## src/rtl/logo_scroll_painter.sv

```systemverilog
// Paints NUM_GLYPHS side-by-side "T" glyphs at a per-frame scrolling offset.
// The hit and hit_glyph outputs are registered, giving one clock of latency from x/y/enble.
module logo_scroll_painter #(
  parameter int W            = 11,
  parameter int NUM_GLYPHS   = 3,
  parameter int GIDX_W       = 3,
  parameter int BASE_X       = 500,
  parameter int BASE_Y       = 550,
  parameter int PITCH        = 40,
  parameter int BAR_OFF      = 10,
  parameter int BAR_W        = 20,
  parameter int BAR_H        = 5,
  parameter int STEM_OFF     = 20,
  parameter int STEM_W       = 5,
  parameter int STEM_H       = 40,
  parameter int MIN_DELT     = 0,
  parameter int MAX_DELT     = 300,
  parameter int STEP         = 2,
  parameter int BLINK_FRAMES = 30
) (
  input  logic              clk,
  input  logic              rst,
  input  logic              enble,
  input  logic              frame_start,
  input  logic [1:0]        mode,
  input  logic [W-1:0]      x,
  input  logic [W-1:0]      y,
  output logic              hit,
  output logic [GIDX_W-1:0] hit_glyph,
  output logic [W-1:0]      delt
);

  localparam int BW = (BLINK_FRAMES > 1) ? $clog2(BLINK_FRAMES + 1) : 1;

  localparam logic [W:0] BASE_X_E   = (W+1)'(BASE_X);
  localparam logic [W:0] BASE_Y_E   = (W+1)'(BASE_Y);
  localparam logic [W:0] BAR_OFF_E  = (W+1)'(BAR_OFF);
  localparam logic [W:0] BAR_W_E    = (W+1)'(BAR_W);
  localparam logic [W:0] BAR_H_E    = (W+1)'(BAR_H);
  localparam logic [W:0] STEM_OFF_E = (W+1)'(STEM_OFF);
  localparam logic [W:0] STEM_W_E   = (W+1)'(STEM_W);
  localparam logic [W:0] STEM_H_E   = (W+1)'(STEM_H);
  localparam logic [W:0] MIN_E      = (W+1)'(MIN_DELT);
  localparam logic [W:0] MAX_E      = (W+1)'(MAX_DELT);
  localparam logic [W:0] STEP_E     = (W+1)'(STEP);
  localparam logic [BW-1:0] BLINK_LAST = BW'(BLINK_FRAMES - 1);

  localparam logic DIR_UP   = 1'b0;
  localparam logic DIR_DOWN = 1'b1;

  logic [W-1:0]      delt_q, delt_d;
  logic              dir_q, dir_d;
  logic              visible_q, visible_d;
  logic [BW-1:0]     blink_q, blink_d;
  logic              hit_q;
  logic [GIDX_W-1:0] hit_glyph_q;

  logic              any_s;
  logic [GIDX_W-1:0] first_s;
  logic              paint_s;

  // Region test for every glyph against the offset held before this edge's update.
  always_comb begin
    logic [W:0] xe, ye, ox, bx0, sx0;
    logic       ybar, ystem, bar_hit, stem_hit;
    xe      = {1'b0, x};
    ye      = {1'b0, y};
    ybar    = (ye >= BASE_Y_E) && (ye < BASE_Y_E + BAR_H_E);
    ystem   = (ye >= BASE_Y_E) && (ye < BASE_Y_E + STEM_H_E);
    any_s   = 1'b0;
    first_s = {GIDX_W{1'b0}};
    ox      = {(W+1){1'b0}};
    bx0     = {(W+1){1'b0}};
    sx0     = {(W+1){1'b0}};
    bar_hit  = 1'b0;
    stem_hit = 1'b0;
    // Descending scan so the lowest-numbered glyph is the last writer.
    for (int g = NUM_GLYPHS - 1; g >= 0; g--) begin
      ox       = BASE_X_E + {1'b0, delt_q} + (W+1)'(g * PITCH);
      bx0      = ox + BAR_OFF_E;
      sx0      = ox + STEM_OFF_E;
      bar_hit  = ybar  && (xe >= bx0) && (xe < bx0 + BAR_W_E);
      stem_hit = ystem && (xe >= sx0) && (xe < sx0 + STEM_W_E);
      if (bar_hit || stem_hit) begin
        any_s   = 1'b1;
        first_s = GIDX_W'(g);
      end else begin
        any_s   = any_s;
      end
    end
  end

  assign paint_s = enble & visible_q & any_s;

  // Per-frame offset, direction and blink state update.
  always_comb begin
    logic [W:0] cur, up;
    cur       = {1'b0, delt_q};
    up        = cur + STEP_E;
    delt_d    = delt_q;
    dir_d     = dir_q;
    visible_d = visible_q;
    blink_d   = blink_q;
    if (frame_start) begin
      case (mode)
        2'b00: begin
          blink_d   = {BW{1'b0}};
          visible_d = 1'b1;
        end
        2'b01: begin
          blink_d   = {BW{1'b0}};
          visible_d = 1'b1;
          if (up > MAX_E) begin
            delt_d = W'(MIN_E);
          end else begin
            delt_d = W'(up);
          end
        end
        2'b10: begin
          blink_d   = {BW{1'b0}};
          visible_d = 1'b1;
          if (dir_q == DIR_UP) begin
            if (up >= MAX_E) begin
              delt_d = W'(MAX_E);
              dir_d  = DIR_DOWN;
            end else begin
              delt_d = W'(up);
            end
          end else begin
            if (cur <= MIN_E + STEP_E) begin
              delt_d = W'(MIN_E);
              dir_d  = DIR_UP;
            end else begin
              delt_d = W'(cur - STEP_E);
            end
          end
        end
        2'b11: begin
          if (blink_q == BLINK_LAST) begin
            blink_d   = {BW{1'b0}};
            visible_d = ~visible_q;
          end else begin
            blink_d   = blink_q + BW'(1);
          end
        end
        default: begin
          delt_d = delt_q;
        end
      endcase
      // A corrupted offset is pulled back into range on the next strobe.
      if ((cur < MIN_E) || (cur > MAX_E)) begin
        delt_d = W'(MIN_E);
      end else begin
        delt_d = delt_d;
      end
    end else begin
      delt_d = delt_q;
    end
  end

  // State and output registers with synchronous active-low reset.
  always_ff @(posedge clk) begin
    if (!rst) begin
      delt_q      <= W'(MIN_E);
      dir_q       <= DIR_UP;
      visible_q   <= 1'b1;
      blink_q     <= {BW{1'b0}};
      hit_q       <= 1'b0;
      hit_glyph_q <= {GIDX_W{1'b0}};
    end else begin
      delt_q      <= delt_d;
      dir_q       <= dir_d;
      visible_q   <= visible_d;
      blink_q     <= blink_d;
      hit_q       <= paint_s;
      hit_glyph_q <= paint_s ? first_s : {GIDX_W{1'b0}};
    end
  end

  assign hit       = hit_q;
  assign hit_glyph = hit_glyph_q;
  assign delt      = delt_q;

endmodule

```

## config.mk

```make
export PLATFORM = ihp-sg13g2
export DESIGN_NAME = logo_scroll_painter
export DESIGN_NICKNAME = d
export VERILOG_FILES = /design/src/rtl/logo_scroll_painter.sv
export SDC_FILE = /design/constraint.sdc
export NUM_CORES = 1
export LEC_CHECK = 0
export BUFFER_PORTS_ARGS = -buffer_cell sg13g2_buf_2
export CORE_MARGIN = 20
export CORE_UTILIZATION = 61
export DETAILED_ROUTE_END_ITERATION = 6
export PLACE_DENSITY = 0.88
export SYNTH_ARGS = -nofsm -noshare
export SYNTH_HDL_FRONTEND = slang
export SYNTH_SLANG_ARGS = --single-unit
export TNS_END_PERCENT = 50
```

## constraint.sdc

```tcl
create_clock -name clk -period 5 [get_ports clk]
set_clock_uncertainty 0.05 [all_clocks]
set_input_delay 0.5 -clock clk [delete_from_list [all_inputs] [get_ports clk]]
set_output_delay 0.5 -clock clk [all_outputs]
set_load 0.01 [all_outputs]
```

## ihp-sg13g2_excerpts/config.mk

```make
# Excerpt of ihp-sg13g2/config.mk
# A value set with ?= is a default, which the design's own settings replace.
export DONT_USE_CELLS += \
sg13g2_lgcp_1 \
sg13g2_sighold \
sg13g2_slgcp_1 \
sg13g2_dfrbp_2
export IO_PLACER_V ?= Metal2
export IO_PLACER_H ?= Metal3
export CORE_MARGIN ?= 17.5
export PLACE_DENSITY ?= 0.65
export MIN_ROUTING_LAYER    ?= Metal2
export MAX_ROUTING_LAYER    ?= Metal5
```

## ihp-sg13g2_excerpts/tech.lef

```lef
# Excerpt of ihp-sg13g2/lef/sg13g2_tech.lef
LAYER Metal1
  TYPE ROUTING ;
  DIRECTION HORIZONTAL ;
  PITCH 0.42 ;
  WIDTH 0.16 ;
END Metal1
LAYER Metal2
  TYPE ROUTING ;
  DIRECTION VERTICAL ;
  PITCH 0.48 ;
  WIDTH 0.20 ;
END Metal2
LAYER Metal3
  TYPE ROUTING ;
  DIRECTION HORIZONTAL ;
  PITCH 0.42 ;
  WIDTH 0.20 ;
END Metal3
LAYER Metal4
  TYPE ROUTING ;
  DIRECTION VERTICAL ;
  PITCH 0.48 ;
  WIDTH 0.20 ;
END Metal4
LAYER Metal5
  TYPE ROUTING ;
  DIRECTION HORIZONTAL ;
  PITCH 0.42 ;
  WIDTH 0.20 ;
END Metal5
# Excerpt of ihp-sg13g2/lef/sg13g2_stdcell.lef
SITE CoreSite
  CLASS CORE ;
  SIZE 0.48 BY 3.78 ;
END CoreSite
```

## ihp-sg13g2_excerpts/setRC.tcl

```tcl
# Excerpt of ihp-sg13g2/setRC.tcl
# kohm/um and pF/um, for estimates until the routed wires are extracted.
set_layer_rc -layer Metal2 -resistance 2.53519E-03 -capacitance 1.69121E-04
set_layer_rc -layer Metal3 -resistance 1.54329E-03 -capacitance 1.82832E-04
set_layer_rc -layer Metal4 -resistance 6.31424E-04 -capacitance 1.66454E-04
set_layer_rc -layer Metal5 -resistance 6.84051E-04 -capacitance 8.57431E-05
set_wire_rc -signal -resistance 2.07259E-03 -capacitance 1.73072E-04
set_wire_rc -clock -resistance 2.48603E-03 -capacitance 1.44812E-04
```

## ihp-sg13g2_excerpts/cells.lib

```liberty
/* An excerpt, not the whole library; the values are those that the flow read. It holds, for a
   selection of cell families, the type with the most total area after synthesis of the first run.
   It also covers part of the worst setup path after layout of the first run. Delay tables are given
   for some arcs of that path, cut to the rows and columns near its slews and loads. Of an arc's
   conditions, only those that set its delay on the path are kept. Other cells, attributes and
   tables are omitted. */
/* ihp-sg13g2/lib/sg13g2_stdcell_typ_1p20V_25C.lib */
library (sg13g2_stdcell_typ_1p20V_25C) {
  delay_model : table_lookup;
  capacitive_load_unit (1,pf);
  leakage_power_unit : "1pW";
  time_unit : "1ns";
  voltage_unit : "1V";
  input_threshold_pct_fall : 50;
  input_threshold_pct_rise : 50;
  nom_temperature : 25;
  nom_voltage : 1.2;
  output_threshold_pct_fall : 50;
  output_threshold_pct_rise : 50;
  slew_lower_threshold_pct_fall : 20;
  slew_lower_threshold_pct_rise : 20;
  slew_upper_threshold_pct_fall : 80;
  slew_upper_threshold_pct_rise : 80;
  operating_conditions (sg13g2_stdcell_typ_1p20V_25C) {
    process : 1;
    temperature : 25;
    voltage : 1.2;
  }
  lu_table_template (TIMING_DELAY_7x7ds1) {
    variable_1 : input_net_transition;
    variable_2 : total_output_net_capacitance;
  }
  cell (sg13g2_a21o_1) {
    area : 12.7008;
    pin (X) {
      direction : "output";
      function : "((A1*A2)+B1)";
      timing () {
        related_pin : "B1";
        timing_sense : positive_unate;
        timing_type : combinational;
        when : "(A1 * !A2)";
        cell_rise (TIMING_DELAY_7x7ds1) {
          index_1 ("0.0966, 0.174");
          index_2 ("0.001, 0.0234");
          values ( \
            "0.0869486, 0.154797", \
            "0.1082, 0.178382" \
          );
        }
      }
    }
    pin (A1) {
      direction : "input";
      capacitance : 0.00271758;
    }
    pin (A2) {
      direction : "input";
      capacitance : 0.00280734;
    }
    pin (B1) {
      direction : "input";
      capacitance : 0.00263163;
    }
  }
  cell (sg13g2_a21oi_1) {
    area : 9.072;
    cell_leakage_power : 114.477;
    pin (Y) {
      direction : "output";
      function : "!((A1*A2)+B1)";
    }
    pin (A1) {
      direction : "input";
      capacitance : 0.00301392;
    }
    pin (A2) {
      direction : "input";
      capacitance : 0.00304949;
    }
    pin (B1) {
      direction : "input";
      capacitance : 0.00287829;
    }
  }
  cell (sg13g2_and2_1) {
    area : 9.072;
    pin (X) {
      direction : "output";
      function : "(A*B)";
      timing () {
        related_pin : "A";
        timing_sense : positive_unate;
        timing_type : combinational;
        cell_rise (TIMING_DELAY_7x7ds1) {
          index_1 ("0.0966, 0.174, 0.3294");
          index_2 ("0.0234, 0.039");
          values ( \
            "0.168245, 0.211872", \
            "0.190195, 0.234048", \
            "0.222967, 0.266575" \
          );
        }
      }
    }
    pin (A) {
      direction : "input";
      capacitance : 0.00254256;
    }
    pin (B) {
      direction : "input";
      capacitance : 0.00253612;
    }
  }
  cell (sg13g2_buf_1) {
    area : 7.2576;
    pin (X) {
      direction : "output";
      function : "A";
      timing () {
        related_pin : "A";
        timing_sense : positive_unate;
        timing_type : combinational;
        cell_rise (TIMING_DELAY_7x7ds1) {
          index_1 ("0.0186, 0.0966, 0.174");
          index_2 ("0.0234, 0.039");
          values ( \
            "0.115315, 0.158891", \
            "0.149228, 0.192875", \
            "0.170779, 0.214343" \
          );
        }
      }
    }
    pin (A) {
      direction : "input";
      capacitance : 0.00226339;
    }
  }
  cell (sg13g2_dfrbpq_1) {
    area : 48.9888;
    cell_leakage_power : 510.516;
    pin (Q) {
      direction : "output";
      function : "IQ";
      timing () {
        related_pin : "CLK";
        timing_sense : non_unate;
        timing_type : rising_edge;
        cell_rise (TIMING_DELAY_7x7ds1) {
          index_1 ("0.0186, 0.0966");
          index_2 ("0.001, 0.0234");
          values ( \
            "0.156312, 0.221556", \
            "0.193883, 0.259702" \
          );
        }
      }
    }
    pin (CLK) {
      direction : "input";
      capacitance : 0.00276968;
    }
    pin (D) {
      direction : "input";
      capacitance : 0.00141962;
    }
    pin (RESET_B) {
      direction : "input";
      capacitance : 0.00508666;
    }
    ff (IQ,IQN) {
      clear : "RESET_B'";
      clocked_on : "CLK";
      next_state : "D";
    }
  }
  cell (sg13g2_nand4_1) {
    area : 10.8864;
    pin (Y) {
      direction : "output";
      function : "!(A*B*C*D)";
      timing () {
        related_pin : "B";
        timing_sense : negative_unate;
        timing_type : combinational;
        cell_fall (TIMING_DELAY_7x7ds1) {
          index_1 ("0.0186, 0.0966, 0.174");
          index_2 ("0.001, 0.0234, 0.039");
          values ( \
            "0.0712232, 0.249198, 0.371532", \
            "0.0971045, 0.281225, 0.404159", \
            "0.115536, 0.311595, 0.435433" \
          );
        }
      }
    }
    pin (A) {
      direction : "input";
      capacitance : 0.00287103;
    }
    pin (B) {
      direction : "input";
      capacitance : 0.00301034;
    }
    pin (C) {
      direction : "input";
      capacitance : 0.00302907;
    }
    pin (D) {
      direction : "input";
      capacitance : 0.00299934;
    }
  }
  cell (sg13g2_o21ai_1) {
    area : 9.072;
    cell_leakage_power : 126.64;
    pin (Y) {
      direction : "output";
      function : "!((A1+A2)*B1)";
    }
    pin (A1) {
      direction : "input";
      capacitance : 0.00337155;
    }
    pin (A2) {
      direction : "input";
      capacitance : 0.0033406;
    }
    pin (B1) {
      direction : "input";
      capacitance : 0.00320963;
    }
  }
  cell (sg13g2_or2_1) {
    area : 9.072;
    pin (X) {
      direction : "output";
      function : "(A+B)";
      timing () {
        related_pin : "B";
        timing_sense : positive_unate;
        timing_type : combinational;
        cell_rise (TIMING_DELAY_7x7ds1) {
          index_1 ("0.0186, 0.0966");
          index_2 ("0.001, 0.0234");
          values ( \
            "0.0521907, 0.117816", \
            "0.0863646, 0.152687" \
          );
        }
      }
    }
    pin (A) {
      direction : "input";
      capacitance : 0.00246875;
    }
    pin (B) {
      direction : "input";
      capacitance : 0.00229712;
    }
  }
  cell (sg13g2_xnor2_1) {
    area : 14.5152;
    pin (Y) {
      direction : "output";
      function : "!(A^B)";
      timing () {
        related_pin : "B";
        timing_sense : positive_unate;
        timing_type : combinational;
        when : "A";
        cell_rise (TIMING_DELAY_7x7ds1) {
          index_1 ("0.0186, 0.0966, 0.174, 0.3294");
          index_2 ("0.001, 0.0234, 0.039");
          values ( \
            "0.0680719, 0.134896, 0.177704", \
            "0.100331, 0.168662, 0.211868", \
            "0.121679, 0.190904, 0.234317", \
            "0.151833, 0.223555, 0.266759" \
          );
        }
      }
    }
    pin (A) {
      direction : "input";
      capacitance : 0.00562179;
    }
    pin (B) {
      direction : "input";
      capacitance : 0.00508831;
    }
  }
}
```

* Use of the excerpt's cells after synthesis of the first run
** Cells by type
- o21ai_1 :: number 105, area 952.6 sq um
- dfrbpq_1 :: number 18, area 881.8 sq um
- a21oi_1 :: number 74, area 671.3 sq um
- buf_1 :: number 43, area 312.1 sq um
- xnor2_1 :: number 17, area 246.8 sq um
- nand4_1 :: number 22, area 239.5 sq um
- a21o_1 :: number 15, area 190.5 sq um
- and2_1 :: number 16, area 145.2 sq um
- or2_1 :: number 16, area 145.2 sq um
- other types (32) :: number 488, area 4839.9 sq um
- total :: number 814, area 8624.7 sq um

* Worst setup path after layout of the first run, arc by arc
With extracted wires. A load is pins plus wire; the timer also models wire resistance, so a delay can differ from the table's value at that load.
** Start of the path
- Path type :: register -> register
- Launch clock arrival :: 0.1838 ns
** Arc by arc
- dfrbpq_1 :: timing arc CLK to Q, edges rise to rise, wire delay to the input 0.0000 ns, input slew 0.0402 ns, fanout 6, load capacitance 0.0228 pF, cell delay 0.2303 ns
- buf_1 :: timing arc A to X, edges rise to rise, wire delay to the input 0.0002 ns, input slew 0.0991 ns, fanout 8, load capacitance 0.0378 pF, cell delay 0.1900 ns
- buf_1 :: timing arc A to X, edges rise to rise, wire delay to the input 0.0001 ns, input slew 0.1596 ns, fanout 8, load capacitance 0.0334 pF, cell delay 0.1945 ns
- buf_1 :: timing arc A to X, edges rise to rise, wire delay to the input 0.0004 ns, input slew 0.1421 ns, fanout 8, load capacitance 0.0360 pF, cell delay 0.1969 ns
- and2_1 :: timing arc A to X, edges rise to rise, wire delay to the input 0.0006 ns, input slew 0.1525 ns, fanout 6, load capacitance 0.0370 pF, cell delay 0.2221 ns
- xnor2_1 :: timing arc B to Y, edges rise to rise, wire delay to the input 0.0003 ns, input slew 0.1579 ns, fanout 1, load capacitance 0.0043 pF, cell delay 0.1273 ns
- a21oi_1 :: timing arc A2 to Y, edges rise to fall, wire delay to the input 0.0000 ns, input slew 0.0862 ns, fanout 1, load capacitance 0.0079 pF, cell delay 0.1001 ns
- nand3_1 :: timing arc B to Y, edges fall to rise, wire delay to the input 0.0002 ns, input slew 0.0748 ns, fanout 2, load capacitance 0.0100 pF, cell delay 0.0794 ns
- nand4_1 :: timing arc B to Y, edges rise to fall, wire delay to the input 0.0001 ns, input slew 0.0657 ns, fanout 1, load capacitance 0.0174 pF, cell delay 0.2194 ns
- a221oi_1 :: timing arc A2 to Y, edges fall to rise, wire delay to the input 0.0004 ns, input slew 0.2290 ns, fanout 2, load capacitance 0.0117 pF, cell delay 0.2794 ns
- a21oi_1 :: timing arc A1 to Y, edges rise to fall, wire delay to the input 0.0002 ns, input slew 0.2133 ns, fanout 1, load capacitance 0.0047 pF, cell delay 0.1156 ns
- nor4_1 :: timing arc B to Y, edges fall to rise, wire delay to the input 0.0001 ns, input slew 0.0786 ns, fanout 1, load capacitance 0.0032 pF, cell delay 0.1572 ns
- a21o_1 :: timing arc B1 to X, edges rise to rise, wire delay to the input 0.0000 ns, input slew 0.1207 ns, fanout 2, load capacitance 0.0107 pF, cell delay 0.1234 ns
- or2_1 :: timing arc B to X, edges rise to rise, wire delay to the input 0.0001 ns, input slew 0.0573 ns, fanout 2, load capacitance 0.0099 pF, cell delay 0.0952 ns
- nor2b_1 :: timing arc A to Y, edges rise to fall, wire delay to the input 0.0000 ns, input slew 0.0502 ns, fanout 1, load capacitance 0.0024 pF, cell delay 0.0344 ns
** End of the path
- Data arrival time :: 2.5513 ns
- Required time :: 5.0219 ns
- Slack :: 2.4706 ns

==> results of run 1 <==
## critical path: stages (launching register included)
cell,delay (ns)
dfrbpq_1,0.23
buf_1,0.19
buf_1,0.19
buf_1,0.20
and2_1,0.22
xnor2_1,0.13
a21oi_1,0.10
nand3_1,0.08
nand4_1,0.22
a221oi_1,0.28
a21oi_1,0.12
nor4_1,0.16
a21o_1,0.12
or2_1,0.10
nor2b_1,0.03
## through the flow
stage          total power [mW]  hold WS (ns)   util
2_1_floorplan             0.333         0.240      -
3_3_place_gp              0.357         0.265  0.646
3_5_place_dp              0.360         0.275  0.646
4_1_cts                   0.433         0.302  0.652
5_1_grt                   0.459         0.331  0.652
6_report                  0.437         0.303  0.652
## where the power goes
part / switching, mW / internal [mW]
sequential: 0.00184 / 0.196
clock: 0.0344 / 0.0379
combinational: 0.107 / 0.0596
total: 0.144 / 0.293
## placed cells by master (no fill, tap or decap), types with 17 or more instances in the layout
cell type and count:
xnor2_1 17, a221oi_1 39, nand4_1 22, buf_2 38
nor2_1 91, nand2b_1 19, nor2b_1 24, tiehi 18
a21oi_1 74, o21ai_1 105, inv_1 27, a22oi_1 25
dfrbpq_1 18, buf_1 88, nand2_1 85, nand3_1 43
nor3_1 23
## layout make-up
type                       instances  area share
multi-input combinational        672       0.740
timing repair buffer             126       0.112
sequential                        18       0.101
inverter                          30      0.0197
tie                               22      0.0182
clock buffer                       5     0.00827
clock inverter                     2     0.00124
## final timing paths
check                                start      endpoint  slack, ns  cells past startpoint
worst max-delay path               delt[3]  hit_glyph[0]       2.47                     14
worst min-delay path            blink_q[2]    blink_q[2]       0.30                      2
worst max register to register     delt[3]  hit_glyph[0]       2.47                     14
worst min register to register  blink_q[2]    blink_q[2]       0.30                      2
## state kept, by name, indices dropped and copies added (netlist names)
| signal | flops |
|---|---|
| delt | 8 |
| dir_q | 1 |
| hit | 1 |
| blink_q | 5 |
| hit_glyph | 2 |
| visible_q | 1 |
## per-layer routing
layer / share of wire / vias up / track usage
Metal3: 0.44 / 426 / 0.171
Metal2: 0.44 / 2776 / 0.273
Metal4: 0.11 / 20 / 0.00607
Metal1: - / 2998 / -
Metal5: 0.0041 / - / 0
## cell families after synthesis
logic type | share of synthesized area
other cells | 0.00168
mux | 0.00863
simple gates | 0.396
compound gates | 0.313
xor+xnor | 0.0353
flops | 0.102
buf+inv | 0.144
==> flow_summary.yaml, run 1 <==
clock_tree:
  hold_buffers: 0
  ctsResizeCount: 0
  cts-root-buf: "buf_4"
  cts_tree: "done"
  clk_latency_ns: 0.19
  clkTransAtPathRegs_ns: 0.04
  post-cts-setup-buffer-count: 0
  cts-htree-levels: 2
  numCtsBuffers: 5
  clock_path_buffers: 2
  clkSinkCount: 18
sta:
  finalSetupViolations: 0
  setup_slack_ns: 2.47
  relSlewSlack: 0.825
  period_needed_ns: 2.53
  tightest_slew_ns: 0.440
  tns_ns: 0
  rsz0062_at_grt: "no"
  finalMaxSlewViolations: 0
  fmax_ghz: 0.395
  finalHoldViolCount: 0
  min_period_over_period: 0.506
  drv_fanout: 0
placed_design:
  place_congestion: 0.591
  post_dp_cell_area_um2: 8690
  port_buffers: 38
  dpl.hpwl_um: 17200
  place_ws_ns: 2.53
  dp_cells: 868
synthesis:
  syn_inst: 814
  synth-seq-area-share: 0.102
  synth_area_um2: 8630
  syn_avg_cell_area_um2: 10.6
  yosys_warnings: 1
  synth_area_leader_cell: "o21ai_1"
  yosys-top-cells-area: "o21ai_1, dfrbpq_1, a21oi_1"
  yosysMostFrequentCell: "o21ai_1"
  synth.distinct_cells: 41
  synth_top_cells_by_count: "o21ai_1, nor2_1, nand2_1"
  synthFlopType: "dfrbpq_1"
  netlist.area_leader.share: 0.110
  ys_ff_latch: 18
layout:
  syn_to_final_growth_pct: 1.68
  design_area_um2: 8770
  drive_gt1_frac: 0.0743
  final_cells: 875
  fill_cells: 798
  multi_input_area_um2: 6490
  final_nets: 903
  diodes: 0
  regArea_um2: 882
floorplan:
  rows: 30
  dieArea_um2: 25300
  dieHeight_um: 159
  num_tap_cells: 0
  die_w_um: 159
  coreArea_um2: 13400
  initial_core_util: 0.642
  io_pins: 43
worst_setup_path:
  cp.arrival_ns: 2.55
  cp-start-kind: "register"
  crit_required_ns: 5.02
  worstSetupEndpointType: "register"
  worst-setup-path-type: "reg -> reg"
  crit_fanout: 8
grt:
  antenna_found_initial: 0
  grt.total_usage: 0.109
  grt_pass1_wl_um: 34100
  grt_start_max_net_pins: 9
  first_global_vias: 5680
  grt_remaining_overflow: 0
job:
  max_cap_violations: 0
drt:
  ant_nets: 0
  drt_iter0_markers: 601
  vias_per_cell: 7.11
  wire_per_inst_um: 24.3
  metal2_length_um: 9430
  wl_metal3_um: 9430
  wl_metal4_um: 2280
  via_count: 6220
  drc_errors: 0
  wl_um: 21200
  drt-pass1-iter-count: 4
pwr:
  ir_drop_v: 0.00129
  p_per_area_nw_per_um2: 49.9
  leakage_nw: 320
status:
  status: "finished clean"
hold_path:
  hold_path_class: "reg -> reg"
Power figures use the tool's default switching activity.
==> run 2, diff against run 1 <==
--- a/config.mk
+++ b/config.mk
@@ -7,7 +7,7 @@
 export LEC_CHECK = 0
 export BUFFER_PORTS_ARGS = -buffer_cell sg13g2_buf_2
 export CORE_MARGIN = 20
-export CORE_UTILIZATION = 61
+export CORE_UTILIZATION = 58
 export DETAILED_ROUTE_END_ITERATION = 6
 export PLACE_DENSITY = 0.88
 export SYNTH_ARGS = -nofsm -noshare
==> constraint.sdc (replaced) <==
create_clock -name clk -period 2.03 [get_ports clk]
set_clock_uncertainty 0.05 [all_clocks]
set_input_delay 0.203 -clock clk [delete_from_list [all_inputs] [get_ports clk]]
set_output_delay 0.203 -clock clk [all_outputs]
set_load 0.01 [all_outputs]
==> run 2 against run 1 <==
  * The run now ends with setup timing unresolved
  * Largest cell class unchanged
  * Register-to-register slack got worse by 2.6 ns
  * Sequential share of layout area decreased by 0.96 points
  * Largest power group is now combinational cells
  * Critical path type unchanged
  * Power increased to 2.7 times the previous value
==> flow_summary.yaml, run 2 (synthesis gave the netlist of run 1 again) <==
grt:
  first_global_vias: 6015
  grt_pass1_wl_um: 36600
  grt_start_max_net_pins: 9
  grt.total_usage: 0.115
  antenna_found_initial: 0
  grt_remaining_overflow: 0
worst_setup_path:
  cp-start-kind: "register"
  r2r_slack_ns: -0.09
  cp.arrival_ns: 2.14
  crit_required_ns: 2.05
  crit_fanout: 7
  worst-setup-path-type: "reg -> reg"
  worstSetupEndpointType: "register"
pwr:
  leakage_nw: 335
  power_mw: 1.17
  p_per_area_nw_per_um2: 120
  ir_drop_v: 0.00282
layout:
  final_nets: 1005
  syn_to_final_growth_pct: 13.6
  drive_gt1_frac: 0.136
  fill_cells: 715
  layout_commonest_cell: "buf_1"
  largest_register_ffs: 8
  most-common-layout-cells: "buf_1, o21ai_1, nor2_1, nand2_1, a21oi_1"
  diodes: 0
floorplan:
  dieHeight_um: 162
  coreArea_um2: 14200
  initial_core_util: 0.606
  die_w_um: 162
  rows: 31
  io_pins: 43
  dieArea_um2: 26200
  num_tap_cells: 0
placed_design:
  place_congestion: 0.560
  port_buffers: 38
  dpl.hpwl_um: 18800
drt:
  wire_per_inst_um: 26.8
  ant_nets: 0
  vias_per_cell: 7.46
  drt-pass1-iter-count: 5
  wl_um: 26100
  drc_errors: 0
  drt_iter0_markers: 883
  via_count: 7285
sta:
  rsz0062_at_grt: "yes"
  finalSetupViolations: 5
  min_period_over_period: 1.04
  tightest_slew_ns: 0.336
  finalHoldViolCount: 0
  holdWs_ns: 0.144
  relSlewSlack: 0.866
  fmax_ghz: 0.471
  finalMaxSlewViolations: 0
  period_needed_ns: 2.12
  setup_slack_ns: -0.0910
  drv_fanout: 0
status:
  violations: "setup timing"
  status: "finished with violations"
hold_path:
  hold_path_class: "in -> reg"
clock_tree:
  clkTransAtPathRegs_ns: 0.04
  clock_path_buffers: 2
  cts-root-buf: "buf_4"
  clkSinkCount: 18
  hold_buffers: 0
  cts-htree-levels: 2
  cts_tree: "done"
  numCtsBuffers: 5
  clk_latency_ns: 0.19
job:
  max_cap_violations: 0
[run 2: through the flow]
step | setup TNS (ns) | instances | setup slack, ns | cell area, µm² | utilization
3_3_place_gp | 0 | 932 | 0.0190 | 9200 | 0.646
5_1_grt | -1.04 | 977 | -0.213 | 9800 | 0.688
4_1_cts | 0 | 943 | 0.00143 | 9310 | 0.654
6_report | -0.282 | 977 | -0.0910 | 9800 | 0.688
3_5_place_dp | -0.143 | 932 | -0.0525 | 9200 | 0.646
2_1_floorplan | 0 | 834 | 0.237 | 8770 | -
[run 2: critical path, cell delays in order (launching register included)]
cell      delay [ns]
dfrbpq_2        0.21
buf_1           0.09
buf_8           0.08
nand2b_2        0.12
a221oi_1        0.19
buf_2           0.15
nor3_2          0.07
buf_2           0.10
o21ai_1         0.13
a21oi_1         0.11
o21ai_1         0.17
a221oi_1        0.08
nand2b_1        0.11
a21o_1          0.14
or2_1           0.13
nor2b_1         0.06
[run 2: final cells by class]
| class | instances | area, µm² | area share |
|---|---|---|---|
| inverter | 30 | 174 | 0.0178 |
| multi-input combinational | 672 | 6590 | 0.673 |
| clock buffer | 5 | 72.6 | 0.00741 |
| tie | 22 | 160 | 0.0163 |
| clock inverter | 2 | 10.9 | 0.00111 |
| sequential | 18 | 891 | 0.0909 |
| timing repair buffer | 228 | 1890 | 0.193 |
[run 2: worst paths after layout]
| kind | from | endpoint | depth (start not counted) |
|---|---|---|---|
| worst max-delay path | delt[1] | hit_glyph[0] | 15 |
| worst min-delay path | rst | visible_q | 2 |
| worst max register to register | delt[1] | hit_glyph[0] | 15 |
| worst min register to register | dir_q | dir_q | 2 |
[run 2: repair_timing]
item	4_1_cts	5_1_grt
pin swaps	2	43
resized for setup	2	52
endpoints found under the hold margin	0	0
endpoints found under the setup margin	3	8
setup buffers	4	35
[run 2: layer usage]
metal | track usage | wire [µm]
Metal2 | 0.291 | 10300
Metal5 | 0 | 98
Metal3 | 0.178 | 10800
Metal4 | 0.00592 | 4940
[run 2: report_power, final]
part	switching (mW)	internal [mW]	total, mW
Combinational	0.309	0.191	0.500
Clock	0.0906	0.0936	0.184
Sequential	0.00535	0.483	0.489
